Note: the PDK is modified. The flow below ran on IHP SG13G2 with a modified .lib file, in which the cells' delays, pin capacitances and power were randomly rescaled. The results are therefore not those of the original IHP SG13G2. The other PDK files (.lef, .gds, wire RC) are unchanged.

$ cat src/rtl/somador_pkg.sv
// Shared types and defaults for the bit-serial adder controller.
package somador_pkg;

    localparam int WIDTH_DEFAULT = 4;

    typedef enum logic [1:0] {
        IDLE = 2'd0,
        ADD  = 2'd1,
        DONE = 2'd2
    } state_t;

    typedef logic req_id_t;

endpackage

$ cat src/rtl/somador_serial_ctrl_if.sv
// Request/acknowledge bundle between two requesters and the serial adder.
interface somador_serial_ctrl_if
    import somador_pkg::*;
#(
    parameter int WIDTH = WIDTH_DEFAULT
);
    logic             req0;
    logic             req1;
    logic [WIDTH-1:0] a0;
    logic [WIDTH-1:0] b0;
    logic [WIDTH-1:0] a1;
    logic [WIDTH-1:0] b1;
    logic             ack0;
    logic             ack1;
    logic [WIDTH-1:0] sum;
    logic             cout;
    req_id_t          gnt_id;
    logic             busy;

    modport master (
        output req0, req1, a0, b0, a1, b1,
        input  ack0, ack1, sum, cout, gnt_id, busy
    );

    modport slave (
        input  req0, req1, a0, b0, a1, b1,
        output ack0, ack1, sum, cout, gnt_id, busy
    );
endinterface

$ cat src/rtl/somador_serial_ctrl_full_adder_cell.sv
// One-bit full adder; the only arithmetic cell in the serial adder.
module full_adder_cell (
    input  logic a,
    input  logic b,
    input  logic ci,
    output logic s,
    output logic co
);
    assign s  = a ^ b ^ ci;
    assign co = (a & b) | (a & ci) | (b & ci);
endmodule

$ cat src/rtl/somador_serial_ctrl.sv
// Round-robin controller sharing one full-adder cell between two requesters,
// adding the granted operand pair LSB-first, one bit per clock.
module somador_serial_ctrl
    import somador_pkg::*;
#(
    parameter int WIDTH = WIDTH_DEFAULT
) (
    input logic                 clk,
    input logic                 rst,
    somador_serial_ctrl_if.slave bus
);
    localparam int             CW       = (WIDTH > 1) ? $clog2(WIDTH) : 1;
    localparam logic [CW-1:0]  CNT_LAST = CW'(WIDTH - 1);

    state_t           state_r;
    req_id_t          rr_r;
    logic [WIDTH-1:0] a_sr_r;
    logic [WIDTH-1:0] b_sr_r;
    logic [WIDTH-1:0] sum_sr_r;
    logic             carry_r;
    logic [CW-1:0]    cnt_r;
    logic [WIDTH-1:0] sum_r;
    logic             cout_r;
    logic             ack0_r;
    logic             ack1_r;
    req_id_t          gnt_id_r;
    logic             busy_r;

    logic             fa_sum_s;
    logic             fa_co_s;
    logic             grant_valid_s;
    req_id_t          grant_id_s;
    logic [WIDTH-1:0] sum_shift_s;

    full_adder_cell u_fa (
        .a  (a_sr_r[0]),
        .b  (b_sr_r[0]),
        .ci (carry_r),
        .s  (fa_sum_s),
        .co (fa_co_s)
    );

    // Arbitration: a lone request wins; on contention rr picks the one not served last.
    always_comb begin
        grant_valid_s = bus.req0 | bus.req1;
        if (bus.req0 && bus.req1) begin
            grant_id_s = rr_r;
        end else if (bus.req1) begin
            grant_id_s = 1'b1;
        end else begin
            grant_id_s = 1'b0;
        end
    end

    // New sum bit enters at the MSB so bit i settles in position i after WIDTH shifts.
    always_comb begin
        sum_shift_s            = sum_sr_r >> 1;
        sum_shift_s[WIDTH-1]   = fa_sum_s;
    end

    // Controller FSM with datapath registers and registered outputs.
    always_ff @(posedge clk or posedge rst) begin
        if (rst) begin
            state_r  <= IDLE;
            rr_r     <= 1'b0;
            a_sr_r   <= '0;
            b_sr_r   <= '0;
            sum_sr_r <= '0;
            carry_r  <= 1'b0;
            cnt_r    <= '0;
            sum_r    <= '0;
            cout_r   <= 1'b0;
            ack0_r   <= 1'b0;
            ack1_r   <= 1'b0;
            gnt_id_r <= 1'b0;
            busy_r   <= 1'b0;
        end else begin
            ack0_r <= 1'b0;
            ack1_r <= 1'b0;
            case (state_r)
                IDLE: begin
                    if (grant_valid_s) begin
                        a_sr_r   <= grant_id_s ? bus.a1 : bus.a0;
                        b_sr_r   <= grant_id_s ? bus.b1 : bus.b0;
                        sum_sr_r <= '0;
                        carry_r  <= 1'b0;
                        cnt_r    <= '0;
                        gnt_id_r <= grant_id_s;
                        busy_r   <= 1'b1;
                        state_r  <= ADD;
                    end
                end
                ADD: begin
                    sum_sr_r <= sum_shift_s;
                    carry_r  <= fa_co_s;
                    a_sr_r   <= a_sr_r >> 1;
                    b_sr_r   <= b_sr_r >> 1;
                    cnt_r    <= cnt_r + CW'(1);
                    if (cnt_r == CNT_LAST) begin
                        state_r <= DONE;
                    end
                end
                DONE: begin
                    sum_r   <= sum_sr_r;
                    cout_r  <= carry_r;
                    ack0_r  <= (gnt_id_r == 1'b0);
                    ack1_r  <= (gnt_id_r == 1'b1);
                    rr_r    <= ~gnt_id_r;
                    busy_r  <= 1'b0;
                    state_r <= IDLE;
                end
                default: begin
                    busy_r  <= 1'b0;
                    state_r <= IDLE;
                end
            endcase
        end
    end

    assign bus.sum    = sum_r;
    assign bus.cout   = cout_r;
    assign bus.ack0   = ack0_r;
    assign bus.ack1   = ack1_r;
    assign bus.gnt_id = gnt_id_r;
    assign bus.busy   = busy_r;

endmodule
$ cat src/flat_wrapper.sv
// flat-port wrapper written by rule: the top's interface ports become plain ports
module somador_serial_ctrl_flat import somador_pkg::*;
#(
    parameter int WIDTH = WIDTH_DEFAULT
)
  (clk, rst, bus_req0, bus_req1, bus_a0, bus_b0, bus_a1, bus_b1, bus_ack0, bus_ack1, bus_sum, bus_cout, bus_gnt_id, bus_busy);
  somador_serial_ctrl_if #(.WIDTH(WIDTH)) bus_i ();
  input logic clk;
  input logic rst;
  input wire logic [$bits(bus_i.req0)-1:0] bus_req0;
  input wire logic [$bits(bus_i.req1)-1:0] bus_req1;
  input wire logic [$bits(bus_i.a0)-1:0] bus_a0;
  input wire logic [$bits(bus_i.b0)-1:0] bus_b0;
  input wire logic [$bits(bus_i.a1)-1:0] bus_a1;
  input wire logic [$bits(bus_i.b1)-1:0] bus_b1;
  output wire logic [$bits(bus_i.ack0)-1:0] bus_ack0;
  output wire logic [$bits(bus_i.ack1)-1:0] bus_ack1;
  output wire logic [$bits(bus_i.sum)-1:0] bus_sum;
  output wire logic [$bits(bus_i.cout)-1:0] bus_cout;
  output wire logic [$bits(bus_i.gnt_id)-1:0] bus_gnt_id;
  output wire logic [$bits(bus_i.busy)-1:0] bus_busy;
  assign bus_i.req0 = bus_req0;
  assign bus_i.req1 = bus_req1;
  assign bus_i.a0 = bus_a0;
  assign bus_i.b0 = bus_b0;
  assign bus_i.a1 = bus_a1;
  assign bus_i.b1 = bus_b1;
  assign bus_ack0 = bus_i.ack0;
  assign bus_ack1 = bus_i.ack1;
  assign bus_sum = bus_i.sum;
  assign bus_cout = bus_i.cout;
  assign bus_gnt_id = bus_i.gnt_id;
  assign bus_busy = bus_i.busy;
  somador_serial_ctrl #(.WIDTH(WIDTH)) u_core (.clk(clk), .rst(rst), .bus(bus_i));
endmodule
$ cat config.mk
export PLATFORM = ihp-sg13g2
export DESIGN_NAME = somador_serial_ctrl_flat
export DESIGN_NICKNAME = d
export VERILOG_FILES = /design/src/rtl/somador_pkg.sv /design/src/rtl/somador_serial_ctrl_if.sv /design/src/rtl/somador_serial_ctrl_full_adder_cell.sv /design/src/rtl/somador_serial_ctrl.sv /design/src/flat_wrapper.sv
export SDC_FILE = /design/constraint.sdc
export NUM_CORES = 1
export LEC_CHECK = 0
export ABC_AREA = 1
export BUFFER_PORTS_ARGS = -buffer_cell sg13g2_buf_2
export CELL_PAD_IN_SITES_DETAIL_PLACEMENT = 1
export CELL_PAD_IN_SITES_GLOBAL_PLACEMENT = 1
export CORE_MARGIN = 20
export CORE_UTILIZATION = 40
export DETAILED_ROUTE_END_ITERATION = 6
export LIB_FILES = /design/modified/sg13g2_stdcell_typ_1p20V_25C.lib
export PLACE_DENSITY = 0.82
export SYNTH_ARGS = -nofsm -noshare
export SYNTH_HDL_FRONTEND = slang
export SYNTH_SLANG_ARGS = --single-unit
$ cat constraint.sdc
create_clock -name clk -period 2.3 [get_ports clk]
set_input_delay 0.345 -clock clk [delete_from_list [all_inputs] [get_ports clk]]
set_output_delay 0.345 -clock clk [all_outputs]
set_load 0.01 [all_outputs]
$ cat ihp-sg13g2_excerpts/config.mk
# Some lines of ihp-sg13g2/config.mk
# The design's config.mk overrides what is set with ?=.
export DONT_USE_CELLS += \
sg13g2_lgcp_1 \
sg13g2_sighold \
sg13g2_slgcp_1 \
sg13g2_dfrbp_2
export IO_PLACER_V ?= Metal2
export IO_PLACER_H ?= Metal3
export MIN_ROUTING_LAYER    ?= Metal2
export MAX_ROUTING_LAYER    ?= Metal5
$ cat ihp-sg13g2_excerpts/tech.lef
# Some lines of ihp-sg13g2/lef/sg13g2_tech.lef
LAYER Metal1
  TYPE ROUTING ;
  DIRECTION HORIZONTAL ;
  PITCH 0.42 ;
  WIDTH 0.16 ;
END Metal1
LAYER Metal2
  TYPE ROUTING ;
  DIRECTION VERTICAL ;
  PITCH 0.48 ;
  WIDTH 0.20 ;
END Metal2
LAYER Metal3
  TYPE ROUTING ;
  DIRECTION HORIZONTAL ;
  PITCH 0.42 ;
  WIDTH 0.20 ;
END Metal3
LAYER Metal4
  TYPE ROUTING ;
  DIRECTION VERTICAL ;
  PITCH 0.48 ;
  WIDTH 0.20 ;
END Metal4
LAYER Metal5
  TYPE ROUTING ;
  DIRECTION HORIZONTAL ;
  PITCH 0.42 ;
  WIDTH 0.20 ;
END Metal5
# Some lines of ihp-sg13g2/lef/sg13g2_stdcell.lef
SITE CoreSite
  CLASS CORE ;
  SIZE 0.48 BY 3.78 ;
END CoreSite
$ cat ihp-sg13g2_excerpts/setRC.tcl
# Some lines of ihp-sg13g2/setRC.tcl
# kohm/um and pF/um, for estimates until the routed wires are extracted.
set_layer_rc -layer Metal2 -resistance 2.53519E-03 -capacitance 1.69121E-04
set_layer_rc -layer Metal3 -resistance 1.54329E-03 -capacitance 1.82832E-04
set_layer_rc -layer Metal4 -resistance 6.31424E-04 -capacitance 1.66454E-04
set_layer_rc -layer Metal5 -resistance 6.84051E-04 -capacitance 8.57431E-05
set_wire_rc -signal -resistance 2.07259E-03 -capacitance 1.73072E-04
set_wire_rc -clock -resistance 2.48603E-03 -capacitance 1.44812E-04
$ cat ihp-sg13g2_excerpts/modified/cells.lib
/* modified .lib (not the original values) */
/* Excerpt of the modified library that the flow read. It holds, for a selection of cell families,
   the type with the most instances after synthesis of run 1. Some cells of the worst setup path
   after synthesis of run 1 are included. Delay tables are given for some arcs of that path, cut to
   the rows and columns near its slews and loads. Of an arc's conditions, only those that set its
   delay on the path are kept. The other tables are samples, cut to their first index points. Other
   cells, attributes and tables are omitted. */
/* /design/modified/sg13g2_stdcell_typ_1p20V_25C.lib (modified) */
library (sg13g2_stdcell_typ_1p20V_25C) {
  delay_model : table_lookup;
  capacitive_load_unit (1,pf);
  leakage_power_unit : "1pW";
  time_unit : "1ns";
  voltage_unit : "1V";
  nom_voltage : 1.2;
  power_lut_template (POWER_7x7ds1) {
    variable_1 : input_transition_time;
    variable_2 : total_output_net_capacitance;
  }
  lu_table_template (TIMING_DELAY_7x7ds1) {
    variable_1 : input_net_transition;
    variable_2 : total_output_net_capacitance;
  }
  power_lut_template (passive_POWER_7x1ds1) {
    variable_1 : input_transition_time;
  }
  cell (sg13g2_a21oi_1) {
    area : 9.072;
    cell_leakage_power : 58.3833;
    pin (Y) {
      direction : "output";
      function : "!((A1*A2)+B1)";
      max_capacitance : 0.3;
      internal_power () {
        related_pin : "B1";
        rise_power (POWER_7x7ds1) {
          index_1 ("0.0186, 0.0966, 0.174");
          index_2 ("0.001, 0.0234");
          values ( \
            "0.00187406, 0.00224798", \
            "0.00182439, 0.00204001", \
            "0.00195308, 0.00197604" \
          );
        }
      }
    }
    pin (A1) {
      direction : "input";
      capacitance : 0.00256183;
    }
    pin (A2) {
      direction : "input";
      capacitance : 0.00259207;
    }
    pin (B1) {
      direction : "input";
      capacitance : 0.00244655;
    }
  }
  cell (sg13g2_a21oi_2) {
    area : 14.5152;
    pin (Y) {
      direction : "output";
      function : "!((A1*A2)+B1)";
      max_capacitance : 0.6;
      timing () {
        related_pin : "A1";
        timing_sense : negative_unate;
        timing_type : combinational;
        cell_fall (TIMING_DELAY_7x7ds1) {
          index_1 ("0.0966, 0.174, 0.3294");
          index_2 ("0.001, 0.0468, 0.078");
          values ( \
            "0.0656356, 0.18093, 0.247527", \
            "0.0830853, 0.218864, 0.289295", \
            "0.107066, 0.278993, 0.361063" \
          );
        }
      }
    }
    pin (A1) {
      direction : "input";
      capacitance : 0.00494108;
    }
    pin (A2) {
      direction : "input";
      capacitance : 0.00516824;
    }
    pin (B1) {
      direction : "input";
      capacitance : 0.00479409;
    }
  }
  cell (sg13g2_buf_8) {
    area : 23.5872;
    cell_leakage_power : 360.199;
    pin (X) {
      direction : "output";
      function : "A";
      max_capacitance : 2.4;
      timing () {
        related_pin : "A";
        timing_sense : positive_unate;
        timing_type : combinational;
        cell_rise (TIMING_DELAY_7x7ds1) {
          index_1 ("0.0186, 0.0966");
          index_2 ("0.001, 0.1872, 0.312");
          values ( \
            "0.0938623, 0.216234, 0.289931", \
            "0.15738, 0.281728, 0.355174" \
          );
        }
      }
    }
    pin (A) {
      direction : "input";
      capacitance : 0.0060817;
    }
  }
  cell (sg13g2_dfrbpq_1) {
    area : 48.9888;
    cell_leakage_power : 199.101;
    pin (Q) {
      direction : "output";
      function : "IQ";
      max_capacitance : 0.3;
      timing () {
        related_pin : "CLK";
        timing_sense : non_unate;
        timing_type : rising_edge;
        cell_rise (TIMING_DELAY_7x7ds1) {
          index_1 ("0.0186, 0.0966");
          index_2 ("0.001, 0.0234, 0.039");
          values ( \
            "0.234468, 0.332334, 0.397308", \
            "0.290824, 0.389553, 0.454701" \
          );
        }
      }
    }
    pin (CLK) {
      direction : "input";
      capacitance : 0.00290816;
      internal_power () {
        rise_power (passive_POWER_7x1ds1) {
          index_1 ("0.0186, 0.0966, 0.174");
          values ( \
            "0.0113782, 0.0109803, 0.0110075" \
          );
        }
      }
    }
    pin (D) {
      direction : "input";
      capacitance : 0.0014906;
    }
    pin (RESET_B) {
      direction : "input";
      capacitance : 0.00534099;
    }
    ff (IQ,IQN) {
      clear : "RESET_B'";
      clocked_on : "CLK";
      next_state : "D";
    }
  }
  cell (sg13g2_inv_1) {
    area : 5.4432;
    cell_leakage_power : 26.4613;
    pin (Y) {
      direction : "output";
      function : "!(A)";
      max_capacitance : 0.3;
    }
    pin (A) {
      direction : "input";
      capacitance : 0.00212191;
    }
  }
  cell (sg13g2_inv_4) {
    area : 10.8864;
    pin (Y) {
      direction : "output";
      function : "!(A)";
      max_capacitance : 1.2;
      timing () {
        related_pin : "A";
        timing_sense : negative_unate;
        timing_type : combinational;
        cell_rise (TIMING_DELAY_7x7ds1) {
          index_1 ("0.0186, 0.0966, 0.174");
          index_2 ("0.001, 0.0936");
          values ( \
            "0.0294096, 0.148561", \
            "0.0546762, 0.22321", \
            "0.0668288, 0.282198" \
          );
        }
      }
    }
    pin (A) {
      direction : "input";
      capacitance : 0.00830361;
    }
  }
  cell (sg13g2_mux2_1) {
    area : 18.144;
    cell_leakage_power : 105.926;
    pin (X) {
      direction : "output";
      function : "(!S*A0)+(S*A1)";
      max_capacitance : 0.3;
      timing () {
        related_pin : "A0";
        timing_sense : positive_unate;
        timing_type : combinational;
        cell_rise (TIMING_DELAY_7x7ds1) {
          index_1 ("0.0186, 0.0966");
          index_2 ("0.001, 0.0234");
          values ( \
            "0.0863164, 0.163473", \
            "0.125117, 0.202637" \
          );
        }
      }
    }
    pin (A0) {
      direction : "input";
      capacitance : 0.00194638;
    }
    pin (A1) {
      direction : "input";
      capacitance : 0.00201923;
    }
    pin (S) {
      direction : "input";
      capacitance : 0.00353522;
    }
  }
  cell (sg13g2_nand2_1) {
    area : 7.2576;
    cell_leakage_power : 51.1847;
    pin (Y) {
      direction : "output";
      function : "!(A*B)";
      max_capacitance : 0.3;
      timing () {
        related_pin : "A";
        timing_sense : negative_unate;
        timing_type : combinational;
        cell_fall (TIMING_DELAY_7x7ds1) {
          index_1 ("0.0186, 0.0966, 0.174");
          index_2 ("0.001, 0.0234");
          values ( \
            "0.0385911, 0.158902", \
            "0.0677519, 0.211967", \
            "0.0841891, 0.257533" \
          );
        }
      }
      internal_power () {
        related_pin : "B";
        rise_power (POWER_7x7ds1) {
          index_1 ("0.0186, 0.0966");
          index_2 ("0.001, 0.0234, 0.039");
          values ( \
            "0.00141943, 0.00152679, 0.00150883", \
            "0.00130842, 0.00142773, 0.00143152" \
          );
        }
      }
    }
    pin (A) {
      direction : "input";
      capacitance : 0.00225103;
    }
    pin (B) {
      direction : "input";
      capacitance : 0.00232293;
    }
  }
  cell (sg13g2_nor2_1) {
    area : 7.2576;
    cell_leakage_power : 70.485;
    pin (Y) {
      direction : "output";
      function : "!(A+B)";
      max_capacitance : 0.3;
      timing () {
        related_pin : "A";
        timing_sense : negative_unate;
        timing_type : combinational;
        cell_rise (TIMING_DELAY_7x7ds1) {
          index_1 ("0.0186, 0.0966, 0.174");
          index_2 ("0.001, 0.0234, 0.039");
          values ( \
            "0.0461427, 0.190209, 0.288966", \
            "0.0721717, 0.224444, 0.323533", \
            "0.0863148, 0.254316, 0.354669" \
          );
        }
      }
    }
    pin (A) {
      direction : "input";
      capacitance : 0.00294946;
    }
    pin (B) {
      direction : "input";
      capacitance : 0.00283149;
    }
  }
  cell (sg13g2_o21ai_1) {
    area : 9.072;
    cell_leakage_power : 59.5208;
    pin (Y) {
      direction : "output";
      function : "!((A1+A2)*B1)";
      max_capacitance : 0.3;
      timing () {
        related_pin : "B1";
        timing_sense : negative_unate;
        timing_type : combinational;
        when : "(!A1 * A2)";
        cell_rise (TIMING_DELAY_7x7ds1) {
          index_1 ("0.0186, 0.0966");
          index_2 ("0.001, 0.0234, 0.039");
          values ( \
            "0.0484909, 0.192147, 0.288879", \
            "0.0924852, 0.272424, 0.37126" \
          );
        }
      }
    }
    pin (A1) {
      direction : "input";
      capacitance : 0.00269724;
    }
    pin (A2) {
      direction : "input";
      capacitance : 0.00267248;
    }
    pin (B1) {
      direction : "input";
      capacitance : 0.0025677;
    }
  }
  cell (sg13g2_or2_1) {
    area : 9.072;
    cell_leakage_power : 45.958;
    pin (X) {
      direction : "output";
      function : "(A+B)";
      max_capacitance : 0.3;
      timing () {
        related_pin : "A";
        timing_sense : positive_unate;
        timing_type : combinational;
        cell_rise (TIMING_DELAY_7x7ds1) {
          index_1 ("0.0186, 0.0966, 0.174");
          index_2 ("0.001, 0.0234, 0.039");
          values ( \
            "0.0569304, 0.123564, 0.167432", \
            "0.0944657, 0.161628, 0.205549", \
            "0.118672, 0.186713, 0.230592" \
          );
        }
      }
    }
    pin (A) {
      direction : "input";
      capacitance : 0.00251812;
    }
    pin (B) {
      direction : "input";
      capacitance : 0.00234306;
    }
  }
}
(results with the modified .lib)
### Yosys cells after proc, flatten, opt, wreduce, memory -nomap -nowiden

Index checks and enable logic that the tools add are counted.

* bits in registers: 27
* input bits: 20
* output and inout bits: 9
* logic and storage cells: 57

* $add $sub $neg: 1
* eq/ne operators: 5
* mux-type cells: 21
* bitwise operators: 10
* reduce and logical (&&, ||, !) cells: 7

Operator list (count)
* case mux 4 bit (2 select lines): 3
* two-way mux 4 bit: 5
* case mux 2 bit (2 select lines): 2
* AND reduction 2 bit: 4
* two-way mux 1 bit: 6
* two-way mux 2 bit: 3
* == test 2 bit (second input constant): 2
* != test 2 x 1 -> 1 bit (second input constant): 2
* case mux 1 bit (2 select lines): 2
* AND 1 bit: 3
* OR 1 bit: 3
* adder 2 x 1 -> 2 bit (second input constant): 1
* == test 2 x 1 -> 1 bit (second input constant): 1
* logical NOT 2 bit: 1
* inverter 1 bit: 2
* nonzero test 2 bit: 1
* bitwise XOR 1 bit: 2
* logical AND 1 bit: 1

### Logic depth before layout (Yosys ltp)

Gate-level depths: netlist of run 1.

* word-level depth: 5
* mapped depth: 7
* mapped depth without buffers: 7

### Modules after synthesis

A second synthesis of run 1 with hierarchy kept.

* cells, all modules: 148
* area total of the unflattened synthesis: 2396.8 um^2

Modules (own cells, without submodules)
* somador_serial_ctrl: times used 1, cells each 140, area an instance 2322.4 um^2
* full_adder_cell: times used 1, cells each 8, area an instance 74.4 um^2

### Worst setup path after synthesis of run 1

OpenSTA, ideal clock, no wires.

* kind: input-to-reg
* from: input port bus_req0
* to: register u_core.sum_sr_r[0]
* arrival time: 818 ps
* slack: 1268 ps
* stages: 5
* cells stage by stage: nor2_1 a21oi_2 inv_4 nand2_1 o21ai_1

* word-level cells in the longest chain between the ends: 3

Ends and longest elaborated chain
* start: declaration: RTL line flat_wrapper.sv:10 `input wire logic [$bits(bus_i.req0)-1:0] bus_req0;`
* OR 1 bit: RTL line somador_serial_ctrl.sv:45 `grant_valid_s = bus.req0 | bus.req1;`
* != test 2 x 1 -> 1 bit (no line)
* AND reduction 2 bit (no line)
* end signal: assignment: RTL line somador_serial_ctrl.sv:94 `sum_sr_r <= sum_shift_s;`
* end: declaration: RTL line somador_serial_ctrl.sv:19 `logic [WIDTH-1:0] sum_sr_r;`

No other way between the ends.
A chain may end at the register's enable or synchronous reset.

### Worst setup path after layout of run 1

* from: register u_core.rr_r
* to: register u_core.b_sr_r[0]

* word-level cells in the longest chain between the ends: 4

Ends and longest elaborated chain
* start: declaration: RTL line somador_serial_ctrl.sv:16 `req_id_t rr_r;`
* start signal: assignment: RTL line somador_serial_ctrl.sv:108 `rr_r <= ~gnt_id_r;`
* two-way mux 1 bit: RTL line somador_serial_ctrl.sv:46 `if (bus.req0 && bus.req1) begin`
* two-way mux 4 bit: RTL line somador_serial_ctrl.sv:84 `b_sr_r <= grant_id_s ? bus.b1 : bus.b0;`
* two-way mux 4 bit: RTL line somador_serial_ctrl.sv:82 `if (grant_valid_s) begin`
* case mux 4 bit (2 select lines): RTL line somador_serial_ctrl.sv:80 `case (state_r)`
* end signal: assignment: RTL line somador_serial_ctrl.sv:84
* end signal: assignment: RTL line somador_serial_ctrl.sv:97 `b_sr_r <= b_sr_r >> 1;`
* end: declaration: RTL line somador_serial_ctrl.sv:18 `logic [WIDTH-1:0] b_sr_r;`

No other way between the ends. The select of a mux whose other input is x is not followed.

### Cells and area after synthesis of run 1, for the excerpt's cell types

Cells by type
* nand2_1: count 45, total area 326.6 um^2
* dfrbpq_1: count 27, total area 1322.7 um^2
* inv_1: count 12, total area 65.3 um^2
* a21oi_1: count 9, total area 81.6 um^2
* o21ai_1: count 9, total area 81.6 um^2
* nor2_1: count 8, total area 58.1 um^2
* inv_4: count 4, total area 43.5 um^2
* buf_8: count 2, total area 47.2 um^2
* mux2_1: count 2, total area 36.3 um^2
* a21oi_2: count 2, total area 29.0 um^2
* or2_1: count 1, total area 9.1 um^2
* other types (9): count 20, total area 201.2 um^2
* all cells: count 141, total area 2302.3 um^2

### Worst setup path after synthesis of run 1, arc by arc

OpenSTA, ideal clock, no wires.

* kind: input-to-reg
* input arrival: 0.3450 ns

Arcs
* nor2_1: timing arc A -> Y, edges fall -> rise, slew at the input 0.0000 ns, fanout 2, output load 0.0106 pF, arc delay 0.1005 ns
* a21oi_2: timing arc A1 -> Y, edges rise -> fall, slew at the input 0.1127 ns, fanout 8, output load 0.0254 pF, arc delay 0.1330 ns
* inv_4: timing arc A -> Y, edges fall -> rise, slew at the input 0.1062 ns, fanout 10, output load 0.0238 pF, arc delay 0.0992 ns
* nand2_1: timing arc A -> Y, edges rise -> fall, slew at the input 0.0813 ns, fanout 1, output load 0.0025 pF, arc delay 0.0713 ns
* o21ai_1: timing arc B1 -> Y, edges fall -> rise, slew at the input 0.0498 ns, fanout 1, output load 0.0015 pF, arc delay 0.0695 ns

* arrival time: 0.8185 ns
* data required time: 2.0864 ns
* slack: 1.2680 ns

(results with the modified .lib)
==> flow_summary.yaml, run 1 <==
outcome:
  status: "complete, no violations"
floorplanning:
  dieWidth_um: 116
  tap_cells: 0
  die_h_um: 116
  ios: 29
  fp.coreArea_um2: 5410
  num_rows: 19
  die-area_um2: 13400
  start_util: 0.425
clocking:
  cts_setup_buffers: 0
  cts-htree-levels: 2
  cts_tree: "built"
  cts-buffers-inserted: 5
  clkLatencyLatePin_ps: 350
  postCtsHoldBufs: 0
  cts_resized: 0
  cts_sinks: 27
  root_buffer: "buf_4"
  ctsLongestPathBuffers: 2
  cts.clk_slew.worst_paths_ps: 100
worst_setup_path:
  crit_path_cell_trace: "inv_2, a21oi_2, buf_1, inv_2, nand2_1, nand2_1, nand2_1, nand2_1"
  max_stage_delay_ps: 310
  r2r_cells: 8
  arrival_ps: 1580
  cp-start-kind: "flop"
  cp_max_fo: 7
  slowest_stage: "dfrbpq_1"
  cp_common_cell: "nand2_1"
  path_class: "reg2reg"
  cp.required_ps: 2470
  end_kind: "flop"
logic_synthesis:
  syn_avg_cell_area_um2: 16.3
  syn_inst: 141
  synth.distinct_cells: 20
  synth-simple-area-share: 0.222
  ys_seq_area_frac: 0.575
  ys.flop_type: "dfrbpq_1"
  synth_nets: 161
  yosysWarnings: 1
  synth_compound_area_frac: 0.107
  synthMuxAreaShare: 0.0158
  synth_comb_area_leader: "simple AND/OR/NAND/NOR gates"
  syn_area_um2: 2300
  yosys.area_share.xor_xnor: 0
  ys_seq_elements: 27
power_and_ir_drop:
  p_leak_nw: 84.0
  finalPower_mw: 1.54
  power_density_nw_per_um2: 583
  irDropWorstVdd_mv: 3.70
finish:
  antenna_cells: 0
  drive_gt1_frac: 0.243
  fin_area_um2: 2650
  area_delta_synth_final_pct: 15.0
  final_core_util: 0.489
  n_fill_cell: 391
  nets: 202
sta:
  finalHoldViolCount: 0
  finClkSkew_ps: 16.4
  period_share: 0.614
  setup_tns_ps: 0
  slew_headroom: 0.835
  rsz0062_at_grt: "false"
  whs_ps: 327
  worst_pin_slew_ps: 415
  setup_viol: 0
  drv_fanout: 0
  period_needed_ps: 1410
  slew_viol_final: 0
  fmax_mhz: 708
global_route:
  grt_pass1_wl_um: 7210
  grt_pass1_vias: 1079
  grt_antenna_before_repair: 0
  grt_usage: 0.0474
  grt-ovfl-total: 0
  grt_max_degree: 9
route:
  via_per_inst: 5.52
  dr_total_vias: 999
  route.detailed.drc: 0
  wire_per_inst_um: 24.0
  routed_wl_um: 4350
  first_pass_iters: 4
  drtIter0Drc: 56
  drtAntennaViolNets: 0
job:
  maxCapViolCount: 0
hold_path:
  hold_depth: 4
  hp-class: "in2reg"
placement:
  place_hpwl_um: 3600
  gp_congestion: 0.516
  place_area_um2: 2560
  io_buffers: 28
placed cells by master (no fill, tap or decap), drive strengths merged:
cell type,netlist,final
a21oi,11,11
o21ai,9,9
inv,18,18
dfrbpq,27,27
nand2,45,45
nand3,3,3
nand2b,5,5
nor2,9,9
nor3,1,1
or2,1,1
nor2b,1,1
buf,3,43
mux2,2,2
nand3b,1,1
a22oi,5,5
registers in the layout, summed over array words and instances, names as in the netlist:
name and count:
u_core.bus.ack0 1, u_core.b_sr_r 4, u_core.carry_r 1, u_core.bus.ack1 1
u_core.bus.gnt_id 1, u_core.a_sr_r 4, u_core.bus.busy 1, u_core.state_r 2
u_core.bus.cout 1, u_core.bus.sum 4, u_core.rr_r 1, u_core.cnt_r 2
u_core.sum_sr_r 4
metal layers:
layer	GRT usage	wire (µm)
Metal2	0.129	2570
Metal3	0.0685	1770
Metal4	0	2
Metal5	0	0
critical path: cells and delay by family, from the launching register on:
| family | cells | cell delay, ps |
|---|---|---|
| buf+inv | 3 | 520 |
| flops | 1 | 310 |
| simple gates | 4 | 260 |
| compound gates | 1 | 140 |
stage by stage:
step | cells | setup slack, ps
floorplan | 141 | 682
global placement | 175 | 805
detailed placement | 175 | 714
CTS | 181 | 860
global route | 181 | 684
finish | 181 | 887
layout make-up:
| class | instances | area (µm²) | area share |
|---|---|---|---|
| clock buffers | 6 | 87.1 | 0.0329 |
| multi-input cells | 93 | 795 | 0.300 |
| flip-flops and latches | 27 | 1320 | 0.500 |
| repair buffers | 37 | 319 | 0.121 |
| inverters | 18 | 123 | 0.0466 |
cells in the mapped netlist (2+ instances only):
| master | instances | area (µm²) |
|---|---|---|
| inv_4 | 4 | 43.5 |
| a21oi_2 | 2 | 29.0 |
| a21oi_1 | 9 | 81.6 |
| nand2_1 | 45 | 327 |
| inv_2 | 2 | 14.5 |
| o21ai_1 | 9 | 81.6 |
| nor2_1 | 8 | 58.1 |
| dfrbpq_1 | 27 | 1320 |
| a22oi_1 | 5 | 54.2 |
| nand3_1 | 3 | 27.2 |
| inv_1 | 12 | 65.3 |
| nand2b_1 | 5 | 45.4 |
| mux2_1 | 2 | 36.3 |
| buf_8 | 2 | 47.2 |
kinds of logic after synthesis:
kind of cell / Yosys count
AND/OR/NAND/NOR: 66
flip-flops: 27
AO/OA/AOI/OAI: 25
buffers and inverters: 21
multiplexers: 2
worst paths after layout:
| kind | startpoint | to | slack, ps |
|---|---|---|---|
| hold reg to reg | u_core.bus.gnt_id$_DFFE_PP0P_ | u_core.bus.ack0$_DFF_PP0_ | 420 |
| setup reg to reg | u_core.rr_r$_DFFE_PP0P_ | u_core.b_sr_r[0]$_DFFE_PP0P_ | 890 |
| setup / recovery | u_core.rr_r$_DFFE_PP0P_ | u_core.b_sr_r[0]$_DFFE_PP0P_ | 890 |
| max in group asynchronous | rst | u_core.bus.ack1$_DFF_PP0_ | 1200 |
| min in group asynchronous | rst | u_core.bus.busy$_DFFE_PP0P_ | 510 |
| hold / removal | bus_a0[3] | u_core.a_sr_r[3]$_DFFE_PP0P_ | 330 |
power breakdown:
part / switching (mW) / total (mW) / internal [mW]
Clock: 0.0978 / 0.177 / 0.0793
Combinational: 0.232 / 0.377 / 0.145
Sequential: 0.0650 / 0.990 / 0.925
Total: 0.395 / 1.54 / 1.15
Note: power is estimated with default switching activity, not from simulation.
==> run 2: changes to the inputs <==
==> constraint.sdc (replaced) <==
create_clock -name clk -period 1.4 [get_ports clk]
set_input_delay 0.21 -clock clk [delete_from_list [all_inputs] [get_ports clk]]
set_output_delay 0.21 -clock clk [all_outputs]
set_load 0.01 [all_outputs]
(results with the modified .lib)
==> run 2 against run 1 <==
  * Worst setup slack worse by 750 ps
  * Sequential power is 65% higher
  * Cell area is 1.2% higher
  * Worst hold slack worse by 130 ps
  * Power is 64% higher
  * Clock power is 58% higher
  * Clock skew is 5.6 ps lower
  * Combinational power is 63% higher
  * Via count is 1.9% lower
  * Critical path type unchanged
  * Critical endpoint is now u_core.cnt_r[1]$_DFFE_PP0P_
==> flow_summary.yaml, run 2 (synthesis results as in run 1) <==
global_route:
  grt_usage: 0.0460
  grt_pass1_wl_um: 6930
  grt_max_degree: 9
  grt-ovfl-total: 0
  grt_pass1_vias: 1090
  grt_antenna_before_repair: 0
worst_setup_path:
  slowest_stage: "dfrbpq_2"
  arrival_ps: 1400
  max_stage_delay_ps: 340
  cp_max_fo: 8
  ff2ff_setup_slack_ps: 130
  cp-start-kind: "flop"
  crit_path_cell_trace: "inv_4, nor2_2, buf_2, o21ai_1, a22oi_1"
  end_kind: "flop"
  cp.required_ps: 1540
  path_class: "reg2reg"
finish:
  fin_area_um2: 2680
  fin_cells: 184
  nets: 205
  multi_input_area_um2: 795
  antenna_cells: 0
  final_common_cell: "nand2_1"
  layout_common_cells: "nand2_1 (45), buf_2 (32), dfrbpq_1 (26), inv_1 (11)"
  drive_gt1_frac: 0.272
  area_delta_synth_final_pct: 16.4
  seqCellArea_um2: 1320
  n_fill_cell: 378
sta:
  finalHoldViolCount: 0
  finClkSkew_ps: 10.8
  setup_viol: 0
  worst_slack_ps: 133
  drv_fanout: 0
  period_needed_ps: 1270
  slew_headroom: 0.846
  slew_viol_final: 0
  fmax_mhz: 789
  worst_pin_slew_ps: 386
  period_share: 0.905
  rsz0062_at_grt: "true"
clocking:
  cts_sinks: 27
  cts.clk_slew.worst_paths_ps: 90
  clkLatencyLatePin_ps: 340
  cts_tree: "built"
  ctsLongestPathBuffers: 2
  postCtsHoldBufs: 0
  root_buffer: "buf_4"
  cts-htree-levels: 2
  cts-buffers-inserted: 5
floorplanning:
  ios: 29
  dieWidth_um: 116
  fp.coreArea_um2: 5410
  tap_cells: 0
  start_util: 0.425
  num_rows: 19
  die-area_um2: 13400
  die_h_um: 116
placement:
  place_area_um2: 2590
  post-place-ws_ps: 77.5
  gp_congestion: 0.517
  io_buffers: 28
  place_hpwl_um: 3500
  dpl.cell_count: 178
route:
  routed_wl_um: 4150
  dr_total_vias: 980
  dr_wl_metal4_um: 21
  via_per_inst: 5.33
  drtAntennaViolNets: 0
  wl_metal3_um: 1590
  wire_per_inst_um: 22.5
  drtIter0Drc: 26
  drt-metal2-wl_um: 2530
  first_pass_iters: 4
  route.detailed.drc: 0
outcome:
  status: "complete, no violations"
hold_path:
  hp-class: "in2reg"
power_and_ir_drop:
  p_leak_nw: 84.7
  power_density_nw_per_um2: 943
  irDropWorstVdd_mv: 7.90
job:
  maxCapViolCount: 0
==> run 2: changes by cell type in the layout (fill, tap and decap cells not counted) <==
cell	before	now
buf_1	9	8
buf_2	28	32
dfrbpq_1	27	26
dfrbpq_2	0	1
inv_1	12	11
inv_2	2	3
==> run 2: cell type report <==
cell class	count	area share
flip-flops and latches	27	0.494
inverters	18	0.0467
multi-input cells	93	0.297
repair buffers	40	0.130
clock buffers	6	0.0325
==> run 2: repair_timing <==
| item | 4_1_cts | 5_1_grt |
|---|---|---|
| setup buffers | 0 | 0 |
| resized for setup | 0 | 2 |
| setup endpoints to repair | 0 | 7 |
==> run 2: path summary, 6_finish.rpt <==
path,startpoint,to,depth (start not counted)
setup / recovery,u_core.state_r[0]$_DFFE_PP0P_,u_core.cnt_r[1]$_DFFE_PP0P_,5
hold / removal,bus_a0[2],u_core.a_sr_r[2]$_DFFE_PP0P_,5
setup reg to reg,u_core.state_r[0]$_DFFE_PP0P_,u_core.cnt_r[1]$_DFFE_PP0P_,5
hold reg to reg,u_core.bus.gnt_id$_DFFE_PP0P_,u_core.bus.ack0$_DFF_PP0_,1
max in group asynchronous,rst,u_core.bus.sum[1]$_DFFE_PP0P_,3
min in group asynchronous,rst,u_core.rr_r$_DFFE_PP0P_,2
==> run 2: critical path: cells and delay by family, from the launching register on <==
kind / cells / cell delay [ps]
AO/OA/AOI/OAI: 2 / 250
buffers and inverters: 2 / 320
flip-flops: 1 / 340
AND/OR/NAND/NOR: 1 / 150
==> run 2: per-stage QoR <==
| stage | power [mW] | utilization | TNS, ps | hold slack [ps] |
|---|---|---|---|---|
| floorplan | 2.06 | - | 0 | 388 |
| global placement | 2.24 | 0.478 | 0 | 368 |
| detailed placement | 2.28 | 0.478 | 0 | 407 |
| CTS | 2.55 | 0.494 | 0 | 187 |
| global route | 2.70 | 0.495 | -5.00 | 214 |
| finish | 2.53 | 0.495 | 0 | 192 |
==> run 2: where the power goes <==
| group | internal, mW | total, mW | switching (mW) |
|---|---|---|---|
| registers | 1.52 | 1.63 | 0.107 |
| clock network | 0.130 | 0.279 | 0.149 |
| logic | 0.248 | 0.616 | 0.368 |
| total | 1.90 | 2.53 | 0.623 |
==> run 2: routing by layer <==
layer,part of all wire,vias up,GRT usage
Metal5,0,-,0
Metal4,0.0051,0,0
Metal3,0.38,4,0.0661
Metal2,0.61,421,0.126
Metal1,-,555,-
